`src/rtl/mult_div_sequencer_pkg.sv`:
```
// Shared opcode encodings and sequencer state type for the multiply/divide
// sequencer and its single-iteration step.
package mult_div_sequencer_pkg;

  localparam logic OP_MUL = 1'b0;
  localparam logic OP_DIV = 1'b1;

  typedef enum logic [2:0] {
    IDLE = 3'd0,
    CALC = 3'd1,
    FIX  = 3'd2,
    DONE = 3'd3
  } seq_state_e;

endpackage

```
`src/rtl/mult_div_step.sv`:
```
// One radix-2 iteration: a Booth multiply step (with arithmetic shift right)
// or a non-restoring divide step (with shift left), purely combinational.
module mult_div_step
  import mult_div_sequencer_pkg::*;
#(
  parameter int unsigned N = 4
) (
  input  logic         op_i,
  input  logic [N:0]   a_i,
  input  logic [N-1:0] q_i,
  input  logic         q1_i,
  input  logic [N:0]   m_i,
  output logic [N:0]   a_o,
  output logic [N-1:0] q_o,
  output logic         q1_o
);

  logic [N:0] sum;
  logic [N:0] shl_a;

  always_comb begin
    a_o   = a_i;
    q_o   = q_i;
    q1_o  = q1_i;
    sum   = a_i;
    shl_a = '0;
    if (op_i == OP_MUL) begin
      unique case ({q_i[0], q1_i})
        2'b10:   sum = a_i - m_i;
        2'b01:   sum = a_i + m_i;
        default: sum = a_i;
      endcase
      // Arithmetic shift right of {A,Q,Q_1}; the guard bit keeps the sign.
      a_o  = {sum[N], sum[N:1]};
      q_o  = {sum[0], q_i[N-1:1]};
      q1_o = q_i[0];
    end else begin
      shl_a = {a_i[N-1:0], q_i[N-1]};
      sum   = a_i[N] ? (shl_a + m_i) : (shl_a - m_i);
      a_o   = sum;
      q_o   = {q_i[N-2:0], ~sum[N]};
    end
  end

endmodule

```
`src/rtl/mult_div_sequencer.sv`:
```
// N-cycle radix-2 sequencer: signed Booth multiply (op=0) or unsigned
// non-restoring divide (op=1) with a start/ready/busy/done handshake.
module mult_div_sequencer
  import mult_div_sequencer_pkg::*;
#(
  parameter int unsigned N = 4
) (
  input  logic         clk,
  input  logic         rst,
  input  logic         start,
  input  logic         op,
  input  logic [N-1:0] data_a,
  input  logic [N-1:0] data_b,
  output logic         ready,
  output logic         busy,
  output logic         done,
  output logic [N-1:0] result_hi,
  output logic [N-1:0] result_lo,
  output logic         div_by_zero
);

  localparam int unsigned CW = $clog2(N + 1);

  seq_state_e    state_q, state_d;
  logic [CW-1:0] cnt_q, cnt_d;
  logic [N:0]    a_q, a_d;
  logic [N-1:0]  q_q, q_d;
  logic          q1_q, q1_d;
  logic [N:0]    m_q, m_d;
  logic          op_q, op_d;
  logic          ready_q, ready_d;
  logic          busy_q, busy_d;
  logic          done_q, done_d;
  logic [N-1:0]  res_hi_q, res_hi_d;
  logic [N-1:0]  res_lo_q, res_lo_d;
  logic          dbz_q, dbz_d;

  logic [N:0]    step_a;
  logic [N-1:0]  step_q;
  logic          step_q1;
  logic [N:0]    a_fix;

  mult_div_step #(.N(N)) u_step (
    .op_i (op_q),
    .a_i  (a_q),
    .q_i  (q_q),
    .q1_i (q1_q),
    .m_i  (m_q),
    .a_o  (step_a),
    .q_o  (step_q),
    .q1_o (step_q1)
  );

  // Next-state, datapath load/iterate and result capture on DONE entry.
  always_comb begin
    state_d  = state_q;
    cnt_d    = cnt_q;
    a_d      = a_q;
    q_d      = q_q;
    q1_d     = q1_q;
    m_d      = m_q;
    op_d     = op_q;
    done_d   = 1'b0;
    res_hi_d = res_hi_q;
    res_lo_d = res_lo_q;
    dbz_d    = dbz_q;
    a_fix    = a_q[N] ? (a_q + m_q) : a_q;

    unique case (state_q)
      IDLE: begin
        if (start) begin
          op_d  = op;
          a_d   = '0;
          q_d   = data_a;
          q1_d  = 1'b0;
          cnt_d = CW'(N);
          dbz_d = 1'b0;
          if (op == OP_DIV) begin
            m_d = {1'b0, data_b};
            if (data_b == '0) begin
              state_d  = DONE;
              res_hi_d = data_a;
              res_lo_d = '1;
              dbz_d    = 1'b1;
            end else begin
              state_d = CALC;
            end
          end else begin
            m_d     = {data_b[N-1], data_b};
            state_d = CALC;
          end
        end
      end
      CALC: begin
        a_d   = step_a;
        q_d   = step_q;
        q1_d  = step_q1;
        cnt_d = cnt_q - CW'(1);
        if (cnt_q == CW'(1)) begin
          if (op_q == OP_DIV) begin
            state_d = FIX;
          end else begin
            state_d  = DONE;
            res_hi_d = step_a[N-1:0];
            res_lo_d = step_q;
          end
        end
      end
      FIX: begin
        a_d      = a_fix;
        res_hi_d = a_fix[N-1:0];
        res_lo_d = q_q;
        state_d  = DONE;
      end
      DONE: begin
        done_d  = 1'b1;
        state_d = IDLE;
      end
      default: state_d = IDLE;
    endcase

    ready_d = (state_d == IDLE);
    busy_d  = (state_d != IDLE);
  end

  always_ff @(posedge clk or negedge rst) begin
    if (!rst) begin
      state_q  <= IDLE;
      cnt_q    <= '0;
      a_q      <= '0;
      q_q      <= '0;
      q1_q     <= 1'b0;
      m_q      <= '0;
      op_q     <= OP_MUL;
      ready_q  <= 1'b1;
      busy_q   <= 1'b0;
      done_q   <= 1'b0;
      res_hi_q <= '0;
      res_lo_q <= '0;
      dbz_q    <= 1'b0;
    end else begin
      state_q  <= state_d;
      cnt_q    <= cnt_d;
      a_q      <= a_d;
      q_q      <= q_d;
      q1_q     <= q1_d;
      m_q      <= m_d;
      op_q     <= op_d;
      ready_q  <= ready_d;
      busy_q   <= busy_d;
      done_q   <= done_d;
      res_hi_q <= res_hi_d;
      res_lo_q <= res_lo_d;
      dbz_q    <= dbz_d;
    end
  end

  assign ready       = ready_q;
  assign busy        = busy_q;
  assign done        = done_q;
  assign result_hi   = res_hi_q;
  assign result_lo   = res_lo_q;
  assign div_by_zero = dbz_q;

endmodule

```
`config.mk`:
```
export PLATFORM = ihp-sg13g2
export DESIGN_NAME = mult_div_sequencer
export DESIGN_NICKNAME = d
export VERILOG_FILES = /design/src/rtl/mult_div_sequencer_pkg.sv /design/src/rtl/mult_div_step.sv /design/src/rtl/mult_div_sequencer.sv
export SDC_FILE = /design/constraint.sdc
export NUM_CORES = 1
export LEC_CHECK = 0
export ABC_AREA = 1
export BUFFER_PORTS_ARGS = -buffer_cell sg13g2_buf_4
export CORE_UTILIZATION = 60
export CTS_BUF_LIST = sg13g2_buf_4 sg13g2_buf_8
export DETAILED_ROUTE_END_ITERATION = 10
export GPL_TIMING_DRIVEN = 0
export PLACE_DENSITY_LB_ADDON = 0.15
export SYNTH_ARGS = -nofsm -noshare
export SYNTH_HDL_FRONTEND = slang
export SYNTH_SLANG_ARGS = --single-unit
```
`constraint.sdc`:
```
create_clock -name clk -period 1.4 [get_ports clk]
set_input_delay 0.21 -clock clk [delete_from_list [all_inputs] [get_ports clk]]
set_output_delay 0.21 -clock clk [all_outputs]
set_load 0.01 [all_outputs]
```
==> flow_metrics.py, run 1 <==
metrics = {
    "run_status": {
        "status": "complete, but fails checks",
        "violations": "setup timing",
    },
    "flow_run": {
        "drv_cap": 0,
    },
    "grt": {
        "grt_usage_pct": 8.54,
        "grt-ovfl-total": 0,
        "antenna_found_initial": 0,
        "grt_max_degree": 9,
        "grt_pass1_wl_um": 12300,
        "grt_pass1_vias": 2086,
    },
    "routing": {
        "vias_per_cell": 6.04,
        "vias": 2157,
        "ant_nets": 0,
        "drt_iter0_drc": 133,
        "dr.pass1.iters": 4,
        "wl_um": 7870,
        "drc": 0,
        "wl_per_cell_um": 22.1,
    },
    "timing": {
        "fmax_mhz": 706,
        "slew_headroom_pct": 90.0,
        "skew_ns": 0.00523,
        "setup_viol": 2,
        "rsz0062_at_grt": "true",
        "drv_fanout": 0,
        "fin_ws_ns": -0.0167,
        "slew_violations": 0,
        "hold_violations": 0,
        "fin_crit_sh_pct": 101,
        "worstMarginPinSlew_ns": 0.250,
        "period_needed_ns": 1.42,
    },
    "critical_path": {
        "end_kind": "register",
        "worstPathRequired_ns": 1.51,
        "critPathArrivalTime_ns": 1.52,
        "startpoint": "m_q[0]$_DFFE_PN0P_",
        "cp_max_fo": 4,
        "start_kind": "register",
        "crit_type": "reg -> reg",
        "timing.rr.start": "m_q[0]$_DFFE_PN0P_",
    },
    "floorplanning": {
        "die-area_um2": 13100,
        "placement_rows": 20,
        "start_util_pct": 63.4,
        "taps": 0,
        "die_y_um": 115,
        "coreArea_um2": 5990,
        "die_x_um": 115,
        "io_pins": 24,
    },
    "clocking": {
        "cts_root_buf": "buf_4",
        "clock_latency_ns": 0.23,
        "cts_tree": "built",
        "cts_buffer_depth": 2,
        "cts_num_sinks": 33,
        "htreeDepth": 3,
        "path_clk_slew_ns": 0.04,
        "cts-buffers-inserted": 9,
    },
    "synth": {
        "synth_area_leaders": "dfrbpq_1, nand2_1, a21oi_1, o21ai_1, nand3_1",
        "yosys.area.top_type": "dfrbpq_1",
        "synth_ff_type": "dfrbpq_1",
        "syn_area_um2": 3800,
        "ys_types": 24,
        "synth.most_common_cell": "nand2_1",
        "ys_top_cells_by_count": "nand2_1, dfrbpq_1, inv_1, a21oi_1, o21ai_1",
        "syn_avg_cell_area_um2": 13.3,
        "ys_seq_area_share_pct": 42.6,
        "syn_nets": 298,
        "synthCells": 286,
        "yosys.area.top_type_share_pct": 42.6,
        "ys_seq_elements": 33,
        "yosys_warnings": 1,
    },
    "place": {
        "place_inst": 319,
        "gp_congestion": 0.454,
        "port_buffers": 23,
        "hpwl_um": 5780,
    },
    "finish": {
        "drive_above_1_share_pct": 24.9,
        "fin_nets": 364,
        "n_fill_cell": 283,
        "final_cells": 357,
        "syn_to_final_growth_pct": 23.3,
        "antenna_cells": 0,
    },
    "hold_path": {
        "holdCritStartpoint": "op",
        "worstHoldPathType": "in -> reg",
    },
}
routing by layer:
metal	up-vias	routed length [um]	global-route usage, %
Metal1	1096	-	-
Metal2	963	4150	21.6
Metal3	96	3290	13.5
Metal4	2	427	0
Metal5	-	3	0
placed cells by master (no fill, tap or decap), types with 2 or more instances in the layout:
cell type,netlist,layout
a21o_1,5,5
a21oi_1,27,24
a21oi_2,3,6
a22oi_1,9,9
buf_1,3,31
buf_2,1,2
buf_4,1,34
buf_8,0,2
dfrbpq_1,33,27
dfrbpq_2,0,6
inv_1,32,36
inv_2,6,8
inv_4,2,2
nand2_1,53,45
nand2_2,5,13
nand2b_1,9,8
nand3_1,22,22
nor2_1,21,17
nor2_2,5,9
nor2b_1,6,2
nor2b_2,1,5
nor3_1,3,3
o21ai_1,25,25
xnor2_1,12,12
through the flow:
stage	TNS [ns]	util [%]	area [um2]	hold slack [ns]	worst slack [ns]
global route	-0.627	78.2	4680	0.130	-0.118
CTS	0	73.5	4400	0.142	0.00918
detailed placement	-0.812	70.2	4200	0.296	-0.118
global placement	0	69.0	4130	0.290	0.0255
finish	-0.0274	78.2	4680	0.150	-0.0167
floorplan	0	-	3800	0.266	0.210
flip-flops by register name, indices dropped and copies added, names as in the netlist, 2 cells and up:
name       count
a_q            5
q_q            4
cnt_q          3
result_lo      4
result_hi      4
state_q        2
m_q            5
final cells by class:
cell class	count	area, um2	share of cell area [%]
buffer	4	38.1	0.814
timing repair buffer	56	615	13.1
clock inverter	7	38.1	0.814
sequential	33	1630	34.8
clock buffer	9	131	2.79
inverter	40	256	5.47
multi-input combinational	208	1970	42.2
critical path: stages (launching register included):
cell	delay [ns]
dfrbpq_2	0.21
buf_8	0.08
inv_8	0.02
o21ai_1	0.12
nand3_1	0.15
a21oi_2	0.15
nand2_2	0.09
nand3_1	0.08
nand2_2	0.08
nor2_1	0.06
nand2b_2	0.11
nand2_2	0.05
nand2_2	0.03
nand2b_1	0.05
path summary, 6_finish.rpt:
kind                                            end  slack [ns]  cells past startpoint
min reg2reg                          done$_DFF_PN0_        0.31                      2
min in group asynchronous        m_q[0]$_DFFE_PN0P_        0.33                      2
max                              a_q[4]$_DFFE_PN0P_       -0.02                     13
max in group asynchronous  result_hi[0]$_DFFE_PN0P_        0.59                      4
min                              m_q[4]$_DFFE_PN0P_        0.15                      2
max reg2reg                      a_q[4]$_DFFE_PN0P_       -0.02                     13
kinds of logic (layout without fill, tap and decap cells):
group | count (synthesis) | count (layout) | synth area share [%]
simple gates | 127 | 127 | 27.5
flops | 33 | 33 | 42.6
compound gates | 69 | 69 | 17.8
xor+xnor | 12 | 12 | 4.59
buf+inv | 45 | 116 | 7.51
repair_timing:
item                                    in CTS  in global routing
setup buffers                                4                 19
gates cloned                                 0                  0
endpoints found under the setup margin       9                 12
pin swaps                                    4                 17
hold buffers                                 0                  0
endpoints found under the hold margin        0                  0
resized for setup                            5                 33
Power of run 1 is not shown: default switching activity piles up to over one toggle a cycle in this logic, so the estimate is an artifact.
==> run 2: changes to the inputs <==
--- a/config.mk
+++ b/config.mk
@@ -7,7 +7,7 @@
 export LEC_CHECK = 0
 export ABC_AREA = 1
 export BUFFER_PORTS_ARGS = -buffer_cell sg13g2_buf_4
-export CORE_UTILIZATION = 60
+export CORE_UTILIZATION = 54
 export CTS_BUF_LIST = sg13g2_buf_4 sg13g2_buf_8
 export DETAILED_ROUTE_END_ITERATION = 10
 export GPL_TIMING_DRIVEN = 0
==> constraint.sdc (replaced) <==
create_clock -name clk -period 1.2 [get_ports clk]
set_input_delay 0.18 -clock clk [delete_from_list [all_inputs] [get_ports clk]]
set_output_delay 0.18 -clock clk [all_outputs]
set_load 0.01 [all_outputs]
==> flow_metrics.py, run 2 (synthesis gave the netlist of run 1 again) <==
metrics = {
    "finish": {
        "drive_above_1_share_pct": 29.3,
        "final_common_cell": "nand2_1",
        "fin_nets": 372,
        "antenna_cells": 0,
        "syn_to_final_growth_pct": 26.5,
        "n_fill_cell": 313,
        "reg.largest.list": "a_q x5, m_q x5",
        "mostFrequentLayoutCells": "nand2_1, inv_1, buf_4, buf_1, o21ai_1",
    },
    "routing": {
        "drc": 0,
        "ant_nets": 0,
        "wl_um": 8000,
        "drt_iter0_drc": 125,
        "vias_per_cell": 5.75,
        "wl_per_cell_um": 21.9,
        "vias": 2097,
        "dr.pass1.iters": 4,
    },
    "clocking": {
        "cts-buffers-inserted": 9,
        "path_clk_slew_ns": 0.05,
        "clock_latency_ns": 0.22,
        "ctsHoldBuffers": 0,
        "cts_root_buf": "buf_4",
        "cts_buffer_depth": 2,
        "htreeDepth": 3,
        "cts_tree": "built",
        "cts_num_sinks": 33,
    },
    "floorplanning": {
        "coreArea_um2": 6630,
        "die-area_um2": 14100,
        "die_x_um": 119,
        "placement_rows": 21,
        "start_util_pct": 57.3,
        "io_pins": 24,
        "die_y_um": 119,
        "taps": 0,
    },
    "critical_path": {
        "timing.rr.start": "m_q[2]$_DFFE_PN0P_",
        "cp_max_fo": 4,
        "start_kind": "register",
        "r2r_slack_ns": -0.13,
        "end_kind": "register",
        "worstPathRequired_ns": 1.31,
        "critPathArrivalTime_ns": 1.44,
        "ff2ff_path_depth": 12,
        "crit_type": "reg -> reg",
        "worstReg2RegEnd": "a_q[4]$_DFFE_PN0P_",
    },
    "timing": {
        "slew_violations": 0,
        "worstMarginPinSlew_ns": 0.275,
        "setup_viol": 7,
        "fin_crit_sh_pct": 111,
        "hold_violations": 0,
        "fin_ws_ns": -0.131,
        "drv_fanout": 0,
        "skew_ns": 0.00839,
        "hold_ws_ns": 0.119,
        "rsz0062_at_grt": "true",
        "slew_headroom_pct": 89.0,
        "period_needed_ns": 1.33,
        "fmax_mhz": 752,
    },
    "grt": {
        "grt-ovfl-total": 0,
        "metal3_usage_pct": 12.6,
        "use_metal4_pct": 0.168,
        "grt_busiest_layer": "Metal2",
        "grt_usage_pct": 7.88,
        "metal2_usage_pct": 19.6,
        "grt_max_degree": 9,
        "antenna_found_initial": 0,
        "grt_pass1_wl_um": 12500,
        "grt_pass1_vias": 2145,
    },
    "hold_path": {
        "holdPathEnd": "m_q[4]$_DFFE_PN0P_",
        "holdCritStartpoint": "op",
        "worstHoldPathType": "in -> reg",
        "whs_path_depth": 2,
    },
    "place": {
        "gp_congestion": 0.454,
        "post-place-ws_ns": -0.345,
        "hpwl_um": 5770,
        "port_buffers": 23,
    },
    "flow_run": {
        "drv_cap": 0,
    },
    "run_status": {
        "violations": "setup timing",
        "status": "complete, but fails checks",
    },
}
## run 2: changes by cell type in the layout (fill, tap and decap cells not counted), moves of 3 or more
cell	delta
a21oi_2	+3
buf_2	+6
inv_4	+3
dfrbpq_2	+4
nand2_2	+3
dfrbpq_1	-4
nand2_1	-3
a21oi_1	-3
## run 2: layout make-up
type / count / area [um2] / share of cell area, %
Sequential cell: 33 / 1630 / 34.1
Buffer: 4 / 38.1 / 0.794
Clock inverter: 7 / 38.1 / 0.794
Multi-Input combinational cell: 208 / 2000 / 41.8
Inverter: 40 / 270 / 5.63
Timing Repair Buffer: 64 / 684 / 14.2
Clock buffer: 9 / 131 / 2.72
## run 2: layer usage
layer	up-vias	wire length (um)	share of wire [%]
Metal2	932	4260	53
Metal3	54	3510	44
Metal1	1111	-	-
Metal4	0	226	2.8
Metal5	-	0	0
## run 2: how the worst max path moves through the flow
stage,startpoint,cells after the start,to
after detailed placement,state_q[0]$_DFF_PN0_,13,result_hi[0]$_DFFE_PN0P_
after floorplan,m_q[1]$_DFFE_PN0P_,14,result_hi[3]$_DFFE_PN0P_
final,m_q[2]$_DFFE_PN0P_,12,a_q[4]$_DFFE_PN0P_
after global routing,a_q[1]$_DFFE_PN0P_,14,result_hi[2]$_DFFE_PN0P_
after CTS,m_q[1]$_DFFE_PN0P_,12,a_q[4]$_DFFE_PN0P_
after global placement,m_q[0]$_DFFE_PN0P_,14,result_hi[2]$_DFFE_PN0P_
## run 2: worst max-delay path, cell delays in order (launching register included)
cell and delay [ns]:
dfrbpq_2 0.21, inv_2 0.05, nand3_1 0.11, nand2_1 0.06, xnor2_1 0.12, xnor2_1 0.13, nand3_1 0.15, nand2_2 0.08
nor2_2 0.04, nand2b_2 0.13, nand2_1 0.05, nand2_1 0.05, nand2b_1 0.04
## run 2: timing repair
action                     in CTS  in global routing
setup buffers                  19                 24
setup endpoints to repair      14                 19
pin swaps                      11                 21
resized for setup              34                 25
## run 2: through the flow
step	setup TNS (ns)	util [%]	std cells	area [um2]
after global placement	-1.63	62.3	309	4130
after global routing	-1.63	72.4	365	4800
after floorplan	0	-	286	3800
after detailed placement	-3.21	63.4	319	4200
after CTS	-0.461	69.7	353	4620
final	-0.633	72.4	365	4800
Power of run 2 is left out for the same reason.
==> run 3: changes to the inputs <==
--- a/config.mk
+++ b/config.mk
@@ -5,12 +5,12 @@
 export SDC_FILE = /design/constraint.sdc
 export NUM_CORES = 1
 export LEC_CHECK = 0
-export ABC_AREA = 1
 export BUFFER_PORTS_ARGS = -buffer_cell sg13g2_buf_4
-export CORE_UTILIZATION = 54
+export CORE_UTILIZATION = 55
 export CTS_BUF_LIST = sg13g2_buf_4 sg13g2_buf_8
 export DETAILED_ROUTE_END_ITERATION = 10
 export GPL_TIMING_DRIVEN = 0
+export MAX_ROUTING_LAYER = Metal4
 export PLACE_DENSITY_LB_ADDON = 0.15
 export SYNTH_ARGS = -nofsm -noshare
 export SYNTH_HDL_FRONTEND = slang
==> flow_metrics.py, run 3 <==
metrics = {
    "grt": {
        "grt_usage_pct": 12.9,
        "grt_pass1_vias": 2419,
        "grt_pass1_wl_um": 15300,
        "grt-ovfl-total": 0,
        "grt_max_degree": 9,
        "antenna_found_initial": 0,
    },
    "synth": {
        "yosys_warnings": 1,
        "synth.most_common_cell": "dfrbpq_1",
        "ys_top_cells_by_count": "dfrbpq_1, nor2_1, a21oi_1, nand2_1, o21ai_1",
        "syn_area_um2": 4140,
        "yosys.area.top_type_share_pct": 39.1,
        "ys_types": 29,
        "synth_compound_area_share_pct": 18.2,
        "synth_xor_area_share_pct": 8.07,
        "ys_seq_elements": 33,
        "synth_ff_type": "dfrbpq_1",
        "syn_avg_cell_area_um2": 14.6,
        "synth_area_leaders": "dfrbpq_1, xnor2_1, nor2_1, a21oi_1, o21ai_1",
        "synth_mux_area_share_pct": 4.83,
        "yosys.area_share.simple_pct": 22.6,
        "ys_seq_area_share_pct": 39.1,
        "synth_comb_area_leader": "simple AND/OR/NAND/NOR gates",
        "synthCells": 284,
        "yosys.area.top_type": "dfrbpq_1",
        "syn_nets": 296,
    },
    "timing": {
        "slew_violations": 0,
        "fin_crit_sh_pct": 132,
        "worstMarginPinSlew_ns": 0.238,
        "rsz0062_at_grt": "true",
        "period_needed_ns": 1.58,
        "fin_ws_ns": -0.381,
        "drv_fanout": 0,
        "hold_violations": 0,
        "skew_ns": 0.00448,
        "fmax_mhz": 632,
        "setup_viol": 11,
        "slew_headroom_pct": 90.5,
    },
    "critical_path": {
        "crit_buf_inv": 4,
        "slowest_delay_ns": 0.24,
        "critPathTopFamily": "simple AND/OR/NAND/NOR gates",
        "cp_max_fo": 7,
        "start_kind": "register",
        "worstPathRequired_ns": 1.29,
        "crit_chain": "buf_8 -> buf_16 -> buf_16 -> buf_1 -> nand2_1 -> a21oi_1 -> nor3_2 -> nor3_2 -> mux2_1 -> nand3_1 -> o21ai_1 -> o21ai_1",
        "cpMaxStageDelayCell": "mux2_1",
        "crit_type": "reg -> reg",
        "critPathArrivalTime_ns": 1.67,
        "end_kind": "register",
    },
    "clocking": {
        "cts_tree": "built",
        "path_clk_slew_ns": 0.04,
        "ctsHoldBuffers": 0,
        "cts_buffer_depth": 2,
        "cts_root_buf": "buf_4",
        "htreeDepth": 3,
        "clock_latency_ns": 0.22,
        "cts-buffers-inserted": 9,
        "cts_num_sinks": 33,
    },
    "floorplanning": {
        "taps": 0,
        "placement_rows": 22,
        "die_x_um": 122,
        "io_pins": 24,
        "die-area_um2": 14800,
        "start_util_pct": 57.6,
        "die_y_um": 122,
        "coreArea_um2": 7190,
    },
    "finish": {
        "final_common_cell": "buf_1",
        "antenna_cells": 0,
        "seq_area_um2": 1620,
        "final_cells": 386,
        "n_fill_cell": 306,
        "reg.largest.list": "a_q x5, m_q x5",
        "syn_to_final_growth_pct": 35.7,
        "fin_nets": 393,
        "multi_input_area_um2": 2380,
        "drive_above_1_share_pct": 26.9,
        "mostFrequentLayoutCells": "buf_1, buf_4, dfrbpq_1, o21ai_1",
    },
    "routing": {
        "vias_per_cell": 6.42,
        "dr.pass1.iters": 4,
        "drc": 0,
        "drt_iter0_drc": 239,
        "vias": 2478,
        "wl_per_cell_um": 25.3,
        "wl_um": 9750,
        "ant_nets": 0,
    },
    "hold_path": {
        "worstHoldPathType": "in -> reg",
    },
    "run_status": {
        "status": "complete, but fails checks",
        "violations": "setup timing",
    },
    "place": {
        "gp_congestion": 0.560,
        "place_inst": 331,
        "port_buffers": 23,
        "hpwl_um": 6660,
    },
    "flow_run": {
        "drv_cap": 0,
    },
}
run 3: cell types whose count changed after synthesis, sizes merged, moves of 5 or more:
cell    previous run  this run
a21o               5        10
a21oi             30        24
a221oi             0         8
buf                5        18
inv               40        16
mux2               0        11
nand2             58        24
nand3             22         5
nor3               3        15
xor2               0         7
run 3: cells by family after synthesis:
family / Yosys count
xor+xnor: 23
compound gates: 73
simple gates: 110
flops: 33
buf+inv: 34
mux: 11
run 3: cell type report:
cell class	instances	area share, %
multi-input combinational	217	42.3
sequential	33	28.9
timing repair buffer	90	20.4
buffer	14	3.59
clock buffer	9	2.33
inverter	16	1.75
clock inverter	7	0.679
run 3: per-layer routing:
metal / vias to the layer above / global-route usage, % / wire length, um
Metal1: 1206 / - / -
Metal2: 1119 / 24.6 / 5050
Metal3: 153 / 13.5 / 3730
Metal4: 0 / 0.514 / 972
Metal5: - / - / 0
run 3: through the flow:
step	setup slack, ns	area (um2)	TNS, ns	utilization [%]	hold WS, ns
2_1_floorplan	-0.104	4140	-0.408	-	0.276
3_3_place_gp	-0.304	4470	-3.00	62.2	0.277
3_5_place_dp	-0.553	4640	-7.35	64.6	0.282
4_1_cts	-0.293	5370	-2.31	74.7	0.142
5_1_grt	-0.462	5610	-4.12	78.1	0.126
6_report	-0.381	5610	-3.02	78.1	0.152
run 3: worst register-to-register path: stages, from the launching register on:
cell	delay, ns
dfrbpq_1	0.19
buf_8	0.09
buf_16	0.07
buf_16	0.06
buf_1	0.08
nand2_1	0.05
a21oi_1	0.17
nor3_2	0.09
nor3_2	0.17
mux2_1	0.24
nand3_1	0.08
o21ai_1	0.08
o21ai_1	0.09
run 3: final timing paths:
kind                                     startpoint                        to  slack (ns)  cells after the start
setup / recovery                 m_q[1]$_DFFE_PN0P_  result_lo[0]$_DFFE_PN0P_       -0.38                     12
max in group asynchronous                       rst          q1_q$_DFFE_PN0P_        0.60                      3
hold / removal                            data_b[3]        m_q[4]$_DFFE_PN0P_        0.15                      3
min in group asynchronous                       rst        a_q[0]$_DFFE_PN0P_        0.31                      2
setup reg to reg                 m_q[1]$_DFFE_PN0P_  result_lo[0]$_DFFE_PN0P_       -0.38                     12
hold reg to reg            result_lo[0]$_DFFE_PN0P_  result_lo[0]$_DFFE_PN0P_        0.29                      2
run 3: what timing repair did:
action | 4_1_cts | 5_1_grt
setup buffers | 28 | 15
hold endpoints to repair | 0 | 0
resized for setup | 65 | 27
setup endpoints to repair | 23 | 23
pin swaps | 25 | 27
Power of run 3 is left out for the same reason.
